===== src/rtl/oarb_pkg.sv =====
// oarb_pkg: shared sizing and FSM encoding for the output-port arbiter
package oarb_pkg;
    localparam int PORT = 3;
    localparam int PKTW = 15;
    typedef enum logic {OA_IDLE, OA_GNT} oa_state_e;
endpackage


===== src/rtl/oarb_rr_pick.sv =====
// oarb_rr_pick: round-robin first-set search over elig starting at ptr, wrapping to 0
module oarb_rr_pick #(
    parameter int NIN = 4,
    parameter int PW = (NIN > 1) ? $clog2(NIN) : 1
) (
    input  logic [NIN-1:0] elig,
    input  logic [PW-1:0]  ptr,
    output logic [NIN-1:0] onehot,
    output logic [PW-1:0]  idx,
    output logic           any
);
    logic [PW-1:0] j;
    always_comb begin
        onehot = '0;
        idx = '0;
        any = 1'b0;
        j = '0;
        for (int k = 0; k < NIN; k++) begin
            j = PW'((int'(ptr) + k) % NIN);
            if (!any && elig[j]) begin
                any = 1'b1;
                idx = j;
                onehot[j] = 1'b1;
            end
        end
    end
endmodule


===== src/rtl/oarb.sv =====
// oarb: per-output round-robin arbiter; one-cycle ack to the winning ib, winner's packet registered onto pkto
module oarb #(
    parameter int NIN = oarb_pkg::PORT + 1,
    parameter int PKTW = oarb_pkg::PKTW
) (
    input  logic                    clk,
    input  logic                    rst,
    input  logic [NIN-1:0]          req,
    input  logic [NIN*(PKTW+1)-1:0] pkti,
    input  logic                    full,
    output logic [NIN-1:0]          ack,
    output logic [PKTW:0]           pkto
);
    import oarb_pkg::*;
    localparam int PW = (NIN > 1) ? $clog2(NIN) : 1;
    oa_state_e state, state_d;
    logic [PW-1:0] ptr, ptr_d, w, w_d, idx;
    logic [NIN-1:0] mask, mask_d, ack_d, onehot, elig;
    logic [PKTW:0] pkto_d;
    logic any;
    // the last winner's req lags its pop by a cycle, so it sits out one IDLE cycle
    assign elig = req & ~mask;
    oarb_rr_pick #(.NIN(NIN), .PW(PW)) u_pick (
        .elig(elig),
        .ptr(ptr),
        .onehot(onehot),
        .idx(idx),
        .any(any)
    );
    always_ff @(posedge clk or posedge rst) begin
        if (rst) begin
            state <= OA_IDLE;
            ptr <= '0;
            mask <= '0;
            ack <= '0;
            pkto <= '0;
            w <= '0;
        end else begin
            state <= state_d;
            ptr <= ptr_d;
            mask <= mask_d;
            ack <= ack_d;
            pkto <= pkto_d;
            w <= w_d;
        end
    end
    always_comb state_d = (state == OA_GNT) ? OA_IDLE : (any && !full) ? OA_GNT : OA_IDLE;
    always_comb begin
        ack_d = (state == OA_IDLE && any && !full) ? onehot : '0;
        w_d = (state == OA_IDLE) ? idx : w;
        mask_d = (state == OA_GNT) ? ack : '0;
        ptr_d = (state == OA_GNT) ? ((w == PW'(NIN - 1)) ? '0 : w + PW'(1)) : ptr;
        pkto_d = (state == OA_GNT) ? pkti[int'(w)*(PKTW+1) +: PKTW+1] : '0;
    end
endmodule


===== config.mk =====
export PLATFORM = ihp-sg13g2
export DESIGN_NAME = oarb
export DESIGN_NICKNAME = d
export VERILOG_FILES = /design/src/rtl/oarb_pkg.sv /design/src/rtl/oarb_rr_pick.sv /design/src/rtl/oarb.sv
export SDC_FILE = /design/constraint.sdc
export NUM_CORES = 1
export LEC_CHECK = 0
export BUFFER_PORTS_ARGS = -buffer_cell sg13g2_buf_2
export CAP_MARGIN = 20
export CORE_UTILIZATION = 25
export CTS_BUF_LIST = sg13g2_buf_8
export CTS_CLUSTER_SIZE = 6
export DETAILED_ROUTE_END_ITERATION = 8
export GPL_TIMING_DRIVEN = 0
export SYNTH_ARGS = -nofsm -noshare
export SYNTH_HDL_FRONTEND = slang
export SYNTH_HIERARCHICAL = 1
export SYNTH_SLANG_ARGS = --single-unit

===== constraint.sdc =====
create_clock -name clk -period 1.05 [get_ports clk]
set_input_delay 0 -clock clk [delete_from_list [all_inputs] [get_ports clk]]
set_output_delay 0 -clock clk [all_outputs]
set_load 0.05 [all_outputs]

==> results of run 1 <==
## per-layer routing
metal / share of wire [%] / vias up / track usage, %
Metal1: - / 719 / -
Metal2: 55 / 591 / 12.4
Metal3: 44 / 18 / 7.96
Metal4: 0.64 / 2 / 0
Metal5: 0.12 / - / 0
## state kept, by name, summed over array words and instances (netlist names)
signal / count
ptr: 2
pkto: 16
ack: 4
state: 1
mask: 4
w: 2
## cell usage after synthesis (all sizes together)
master	count	share of area (%)
a21o	4	1.8
a21oi	8	2.5
a221oi	2	1.0
and2	20	6.3
buf	8	6.3
dfrbpq	29	49
inv	12	2.3
mux2	3	1.9
mux4	16	21
nand2	2	0.50
nand2b	2	0.63
nand4	1	0.38
nor2	2	0.50
nor2b	6	1.9
nor3	1	0.31
nor4	4	1.5
o21ai	3	0.94
or2	1	0.38
xnor2	1	0.50
## logic make-up (layout without fill, tap and decap cells)
family | after synthesis | after routing
compound gates | 17 | 17
xor+xnor | 1 | 1
buf+inv | 20 | 137
flops | 29 | 29
mux | 19 | 19
simple gates | 39 | 39
## path summary, 6_finish.rpt
check                               end  cells after the start
worst max-delay path            pkto[8]                      6
worst min-delay path            pkto[9]                      3
worst max register to register  pkto[8]                      6
worst min register to register  mask[1]                      1
max in group asynchronous       mask[0]                      5
min in group asynchronous        ptr[0]                      3
## final cells by class
| class | count | area [um^2] | area share (%) |
|---|---|---|---|
| clock inverters | 3 | 16.3 | 0.397 |
| plain buffers | 8 | 183 | 4.46 |
| clock buffers | 9 | 212 | 5.16 |
| repair buffers | 105 | 978 | 23.8 |
| flip-flops and latches | 29 | 1420 | 34.5 |
| multi-input cells | 76 | 1240 | 30.0 |
| inverters | 12 | 67.1 | 1.63 |
## per-stage QoR
| stage | utilization, % | setup WS, ps | hold WS [ps] |
|---|---|---|---|
| finish | 36.3 | 55.1 | 155 |
| global route | 36.3 | 4.68 | 138 |
| CTS | 36.1 | 6.91 | 148 |
| detailed placement | 33.6 | -629 | 159 |
| global placement | 32.7 | 72.3 | 158 |
| floorplan | - | 217 | 54.7 |
## where the power goes
group | total (uW) | internal [uW] | switching [uW]
Combinational | 1930 | 1120 | 806
Clock | 973 | 635 | 338
Sequential | 1840 | 1790 | 53.0
## repair_timing
action / CTS / global route
resized for setup: 8 / 5
hold buffers: 1 / 0
endpoints found under the hold margin: 5 / 0
endpoints found under the setup margin: 18 / 13
## critical path, cell delays in order, from the launching register on
cell,delay (ps)
dfrbpq_1,210
buf_16,90
buf_8,100
buf_16,80
buf_8,90
mux4_1,230
and2_1,70
==> results.md, run 1 <==
* Clock sinks at 29
* Dpl cell area at ~3800 um^2
* Vias at 1330
* Final WL at around 7200 um
* Seq cells post-synth at 29
* Worst EP required at 1110 ps
* Crit Path Class: reg2reg
* Simple-gate share of the synthesized area at 12.4%
* Placed Cells at roughly 230
* Antenna viol nets, final at 0
* CTS tree: done
* Netlist cell types at 23
* Worst-Skew Late Latency at about 170 ps
* Non-Filler Instances at roughly 240
* Metal4 WL at 46 um
* Clk buf depth at 2
* Mapped Avg Cell Area at approximately 23 um^2
* I/O pin cnt at 91
* Vias per cell at 5.50
* Metal2 Wirelength at 3980 um
* Port Buffer Count at 90
* Leak at approximately 0.48 uW
* Routed WL per cell at 29.8 um
* Final non-filler cell area at ~4000 um^2
* Core footprint at about 11000 um^2
* Nets@finish at approximately 310
* Slew Limit Headroom at 89.8%
* Crit end category: flop
* Crit. Startpoint: w[0]
* Setup TNS at 0 ps
* Unrepaired setup endpoints after global routing: no
* Synth Cell Area at slightly below 3000 um^2
* CP arrival at between 1000 and 1500 ps
* DR WL Metal3 at ~3200 um
* Post-synthesis mux area share at about 23%
* Critical Path Source Type: flop
* Syn Inst Count at about 130
* R2R Setup Slk at ~55 ps
* Max-fanout violation count at 0
* Final period util at between 90 and 100%
* Post-Syn Nets at 196
* Detailed Route Iter0 Violations at 38
* RR Startpoint: w[0]
* Max_cap viols at 0
* Initial antenna violation count at 0
* Syn-to-layout area delta at 42.4%
* Commonest non-fill, non-tap cell in the layout: buf_2
* Vias in the first global route at roughly 1500
* Placer Congestion at ~0.58
* Antenna cells at 0
* CP Max Fanout at 8
* Die Wd at 142 um
* Pwr Density at 1150 nW/um^2
* FP Rows at 28
* Post-route clock skew at between 2 and 3 ps
* Global-route wire length before repair at about 10000 um
* Status: complete, no violations
* FILL cells at around 720
* Pin count of the biggest net entering global routing at 9
* Share of cells above drive strength 1 at a little under half
* Complex-gate fraction of the synthesized area at 6.22%
* Starting Density at roughly 25%
* Worst vdd ir at around 18 mV
* Tot GR Track Use at approximately 5.0%
* Final Setup Violations at 0
* Tap cell count at 0
* Final hold violations at 0
* Highest-count cells in the layout ignoring fill and taps: 92 x buf_2, 29 x dfrbpq_1, 20 x and2_1
* Clock slew at reported path FFs at approximately 20 ps
* Xor/xnor cell area share of the yosys netlist at less than 1%
* Largest family of logic cells by synthesized area: multiplexers
* # DRC at 0
* Total gr overflow at 0
* Hold crit path type: in2reg
* FMAX at 1010 MHz
* Clock buffer count from CTS at 9
* Slew Limit Fails at 0
* Hold path start: pkti[9]
* H-tree depth at 3
* Die H at around 140 um
* First-pass iteration count of the detailed router at 4
* Worst-Margin Slew at around 250 ps
* Root buffer cell: buf_8
* Tot Pwr at around 4700 uW
* HPWL Detailed at between 5000 and 6000 um
* Sequential area share after synthesis at ~50%
* Tmin final at roughly 990 ps
* Yosys synthesis warning count at 4
* Die footprint at slightly above 20000 um^2
* Postcts setup bufs at 0
Power figures use the tool's default switching activity.
==> run 2, diff against run 1 <==
--- a/config.mk
+++ b/config.mk
@@ -7,11 +7,12 @@
 export LEC_CHECK = 0
 export BUFFER_PORTS_ARGS = -buffer_cell sg13g2_buf_2
 export CAP_MARGIN = 20
-export CORE_UTILIZATION = 25
+export CORE_UTILIZATION = 48
 export CTS_BUF_LIST = sg13g2_buf_8
 export CTS_CLUSTER_SIZE = 6
 export DETAILED_ROUTE_END_ITERATION = 8
 export GPL_TIMING_DRIVEN = 0
+export PLACE_DENSITY = 0.83
 export SYNTH_ARGS = -nofsm -noshare
 export SYNTH_HDL_FRONTEND = slang
 export SYNTH_HIERARCHICAL = 1
==> run 2 against run 1 <==
- cell count shrank 0.41%
- sequential cell count stayed put
- first-iteration DRC count is 97% higher
- largest cell class unchanged
- highest routed layer is now Metal4
- die area shrank 38%
- total power down 0.54%
- clock power is 1% lower
- via count shrank 2.1%
- sequential power barely moved
- critical path depth is 1 higher
- combinational power hardly changed
==> results.md, run 2 (synthesis gave the netlist of run 1 again) <==
* Starting Density at 49.4%
* Pin count of the biggest net entering global routing at 9
* Global-route wire length before repair at 10100 um
* Clock slew at reported path FFs at about 20 ps
* Vias in the first global route at ~1400
* H-tree depth at 3
* Final hold violations at 0
* CP arrival at approximately 1000 ps
* Routed WL per cell at slightly below 30 um
* Worst-Margin Slew at 233 ps
* WHS Path Cells at 3
* Worst hold path endpoint: pkto[0]
* FILL cells at between 200 and 300
* HPWL Detailed at around 5700 um
* Initial antenna violation count at 0
* Die H at around 110 um
* Tmin final at around 1000 ps
* Clock sinks at 29
* Detailed Route Iter0 Violations at 75
* Root buffer cell: buf_8
* Die Wd at around 110 um
* Worst-Skew Late Latency at 170 ps
* Antenna viol nets, final at 0
* Slew Limit Fails at 0
* Die footprint at approximately 13000 um^2
* Switch share at 24.9%
* Setup TNS at 0 ps
* Pwr Density at about 1200 nW/um^2
* Commonest non-fill, non-tap cell in the layout: buf_2
* Leak at 0.147 uW
* RR Startpoint: ptr[1]
* Slew Limit Headroom at about nine tenths
* Placer Congestion at ~0.59
* Unrepaired setup endpoints after global routing: no
* CP Max Fanout at 8
* Highest-count cells in the layout ignoring fill and taps: 92 x buf_2, 29 x dfrbpq_1, 20 x and2_1
* Final WL at ~7000 um
* Area of the multi-input gates at between 1000 and 1500 um^2
* CTS tree: done
* Total gr overflow at 0
* Syn-to-layout area delta at 42.1%
* Reg-to-reg critical path endpoint: ack[0]
* Antenna cells at 0
* Hold path start: pkti[0]
* Share of cells above drive strength 1 at between 40% and 50%
* Clk buf depth at 2
* Final period util at between 90% and 100%
* Tap cell count at 0
* Internal Power at between 3000 and 4000 uW
* Max-fanout violation count at 0
* Register Area at roughly 1400 um^2
* Vias per cell at approximately 5.4
* Max_cap viols at 0
* Crit. Startpoint: ptr[1]
* First-pass iteration count of the detailed router at 4
* Status: complete, no violations
* I/O pin cnt at approximately 90
* Logic gate share of total power at between 40% and 50%
* Clock buffer count from CTS at 9
* Final Setup Violations at 0
* Largest regs: pkto (16), ack (4), mask (4)
* Net Switching at around 1200 uW
* Crit end category: flop
* Port Buffer Count at 90
* Vias at between 1000 and 1500
* Top reg by flops: pkto
* R2R Setup Slk at between 40 and 50 ps
* Crit Path Class: reg2reg
* Nets@finish at 311
* FP Rows at 20
* Tot GR Track Use at between 7 and 8%
* Tot Pwr at about 4700 uW
* Clock power share at 20.4%
* # DRC at 0
* Critical Path Source Type: flop
* Max reg flops at 16
* Worst EP required at 1070 ps
* Flop pwr share at approximately two fifths
* Hold crit path type: in2reg
* Cell count of the worst reg-to-reg path at 7
* Core footprint at between 5000 and 6000 um^2
* Post-route clock skew at roughly 3 ps
* FMAX at 999 MHz
* Worst vdd ir at 5.50 mV
run 2: metrics by stage:
step | utilization, % | cell area [um^2] | setup WS (ps) | hold WS [ps] | cells
detailed placement | 65.0 | 3800 | -559 | 162 | 228
CTS | 69.8 | 4080 | 0.304 | 158 | 241
global route | 70.2 | 4100 | 2.07 | 158 | 241
floorplan | - | 2890 | 217 | 54.7 | 125
finish | 70.2 | 4100 | 49.5 | 165 | 241
global placement | 63.4 | 3710 | 67.6 | 158 | 215
run 2: repair_timing:
item                                   CTS  global route
resized for setup                        8             5
setup endpoints to repair               18            10
endpoints found under the hold margin    5             0
hold buffers                             1             0
setup buffers                            0             0
run 2: worst max-delay path by stage:
stage               endpoint  slack, ps  cells after the start
floorplan               w[0]        220                      5
global placement        w[0]         70                      5
detailed placement   pkto[7]       -560                      6
CTS                  pkto[7]        0.3                      6
global route          ack[1]          2                      5
finish                ack[0]         50                      7
run 2: critical path: stages (launching register included):
cell	delay, ps
dfrbpq_1	190
buf_8	80
buf_2	110
nand2_1	80
a21o_1	130
a21oi_1	80
inv_1	70
nor4_2	110
run 2: power groups by stage:
| stage | Combinational (uW) | Clock, uW | Sequential (uW) |
|---|---|---|---|
| 2_1_floorplan | 1190 | 0 | 2090 |
| 3_3_place_gp | 1710 | 0 | 1870 |
| 3_5_place_dp | 1850 | 0 | 1860 |
| 4_1_cts | 1910 | 964 | 1850 |
| 5_1_grt | 2020 | 1020 | 1860 |
| 6_report | 1910 | 961 | 1850 |
run 2: final cells by class:
class,count,share of cell area (%)
clock buffers,9,5.17
repair buffers,104,23.7
clock inverters,3,0.398
inverters,12,1.68
multi-input cells,76,30.0
plain buffers,8,4.47
flip-flops and latches,29,34.6
run 2: layer usage:
metal,GRT usage [%],vias up,wire (um)
Metal1,-,718,-
Metal2,19.9,559,3760
Metal3,11.9,25,3100
Metal4,0,0,118
Metal5,0,-,0
==> run 3, diff against run 2 <==
--- a/config.mk
+++ b/config.mk
@@ -7,12 +7,15 @@
 export LEC_CHECK = 0
 export BUFFER_PORTS_ARGS = -buffer_cell sg13g2_buf_2
 export CAP_MARGIN = 20
-export CORE_UTILIZATION = 48
+export CELL_PAD_IN_SITES_DETAIL_PLACEMENT = 1
+export CELL_PAD_IN_SITES_GLOBAL_PLACEMENT = 1
+export CORE_UTILIZATION = 38
 export CTS_BUF_LIST = sg13g2_buf_8
 export CTS_CLUSTER_SIZE = 6
 export DETAILED_ROUTE_END_ITERATION = 8
 export GPL_TIMING_DRIVEN = 0
-export PLACE_DENSITY = 0.83
+export HOLD_SLACK_MARGIN = 0.1
+export PLACE_DENSITY_LB_ADDON = 0.1
 export SYNTH_ARGS = -nofsm -noshare
 export SYNTH_HDL_FRONTEND = slang
 export SYNTH_HIERARCHICAL = 1
==> run 3 against run 2 <==
- non-clock buffer count grew 1
- cell count grew 0.41%
- utilization shrank 13 points
- first-iteration DRC count shrank 31%
- largest cell class unchanged
- highest routed layer unchanged
==> results.md, run 3 (synthesis gave the netlist of run 1 again) <==
* Tot Pwr at approximately 4700 uW
* Slew Limit Fails at 0
* CP arrival at around 1100 ps
* Final period util at a little over nine tenths
* Worst EP required at between 1000 and 1500 ps
* Clock buffer count from CTS at 9
* Post-route clock skew at 1.72 ps
* Final hold violations at 0
* Tot GR Track Use at between 7 and 8%
* Detailed Route Iter0 Violations at 52
* Core footprint at roughly 7200 um^2
* Final WL at 7630 um
* Share of cells above drive strength 1 at roughly half
* Final non-filler cell area at 4120 um^2
* # DRC at 0
* FMAX at about 1000 MHz
* Postcts setup bufs at 0
* Hold crit path type: in2async
* DR top layer: Metal4
* Vias per cell at ~5.5
* Clock sinks at 29
* Starting Density at between 30% and 40%
* Pwr Density at about 1200 nW/um^2
* Placed Cells at approximately 230
* Clock slew at reported path FFs at 30 ps
* Largest regs: pkto (16), ack (4), mask (4)
* Worst-Skew Late Latency at ~170 ps
* Crit-path leading delay family: buffers and inverters
* Pin count of the biggest net entering global routing at 9
* Vias in the first global route at about 1500
* DR WL Metal3 at 3120 um
* Clk buf depth at 2
* Highest-count cells in the layout ignoring fill and taps: 93 x buf_2, 29 x dfrbpq_1, 20 x and2_1
* Syn-to-layout area delta at 42.7%
* Unrepaired setup endpoints after global routing: no
* WP depth at 6
* Dpl cell area at roughly 3800 um^2
* Vias at ~1300
* Global-route wire length before repair at 10900 um
* Die Wd at about 120 um
* Critical path's slowest cell: mux4_1
* CP max stage delay at 230 ps
* Routed WL per cell at roughly 32 um
* Metal2 Wirelength at between 4000 and 5000 um
* Tmin final at a little under 1000 ps
* Initial antenna violation count at 0
* Placer Congestion at ~0.60
* I/O pin cnt at between 90 and 100
* Critical path cell sequence: buf_16 > buf_8 > buf_16 > buf_8 > mux4_1 > and2_1
* Non-Filler Instances at 242
* First-pass iteration count of the detailed router at 4
* Antenna viol nets, final at 0
* Antenna cells at 0
* Max_cap viols at 0
* Status: complete, no violations
* Slew Limit Headroom at 90.1%
* Port Buffer Count at 90
* Critical Path Source Type: flop
* H-tree depth at 3
* Nets@finish at ~310
* Worst-Margin Slew at 249 ps
* Setup TNS at 0 ps
* Worst vdd ir at about 17 mV
* Cell count of the worst reg-to-reg path at 6
* Total gr overflow at 0
* Crit Path Class: reg2reg
* CP bufs+invs at 4
* CTS tree: done
* CP Max Fanout at 8
* Tap cell count at 0
* Die footprint at 14900 um^2
* Top reg by flops: pkto
* FP Rows at 22
* Metal4 WL at ~65 um
* Commonest non-fill, non-tap cell in the layout: buf_2
* Max-fanout violation count at 0
* Crit end category: flop
* Max reg flops at 16
* Root buffer cell: buf_8
* Final Setup Violations at 0
* Die H at around 120 um
* Leak at between 0.2 and 0.25 uW
* HPWL Detailed at approximately 6300 um
-- run 3: cell types whose count changed in the layout (fill, tap and decap cells not counted) --
cell,previous run,this run
buf_2,92,93
inv_1,13,14
inv_2,2,1
nor2b_1,5,2
nor2b_2,1,4
-- run 3: worst min-delay path: cells and delay by family --
family	cells	cell delay, ps
buffers and inverters	3	200
-- run 3: final cells by class --
| cell class | count | area [um^2] |
|---|---|---|
| flip-flops and latches | 29 | 1420 |
| fillers | 457 | 3100 |
| clock buffers | 9 | 212 |
| inverters | 12 | 67.1 |
| plain buffers | 8 | 183 |
| clock inverters | 3 | 16.3 |
| multi-input cells | 76 | 1240 |
| repair buffers | 105 | 980 |
-- run 3: stage by stage --
| stage | hold slack [ps] | worst slack [ps] | util [%] |
|---|---|---|---|
| floorplan | 54.7 | 217 | - |
| CTS | 153 | 4.51 | 56.6 |
| finish | 153 | 56.3 | 57.1 |
| global route | 156 | 10.1 | 57.1 |
| detailed placement | 159 | -576 | 52.7 |
| global placement | 157 | 84.4 | 51.3 |
-- run 3: where the power goes --
group          switching, uW  total [uW]  internal (uW)
registers               54.1        1840           1790
logic                    809        1940           1130
clock network            328         964            635
total                   1190        4750           3550
-- run 3: repair_timing --
action,CTS,global route
resized for setup,9,7
setup endpoints to repair,19,13
hold buffers,1,0
pin swaps,0,0
endpoints found under the hold margin,5,0
-- run 3: final timing paths --
path                            endpoint  slack (ps)  startpoint
worst max-delay path            pkto[10]          60        w[0]
worst min register to register   mask[2]         280      ack[2]
max in group asynchronous        mask[2]         360         rst
worst max register to register  pkto[10]          60        w[0]
worst min-delay path            pkto[14]         150         rst
min in group clk                 pkto[9]         160     pkti[9]
-- run 3: routing by layer --
metal	up-vias	track usage, %
Metal5	-	0
Metal4	0	0
Metal1	720	-
Metal2	583	18.9
Metal3	20	10.2
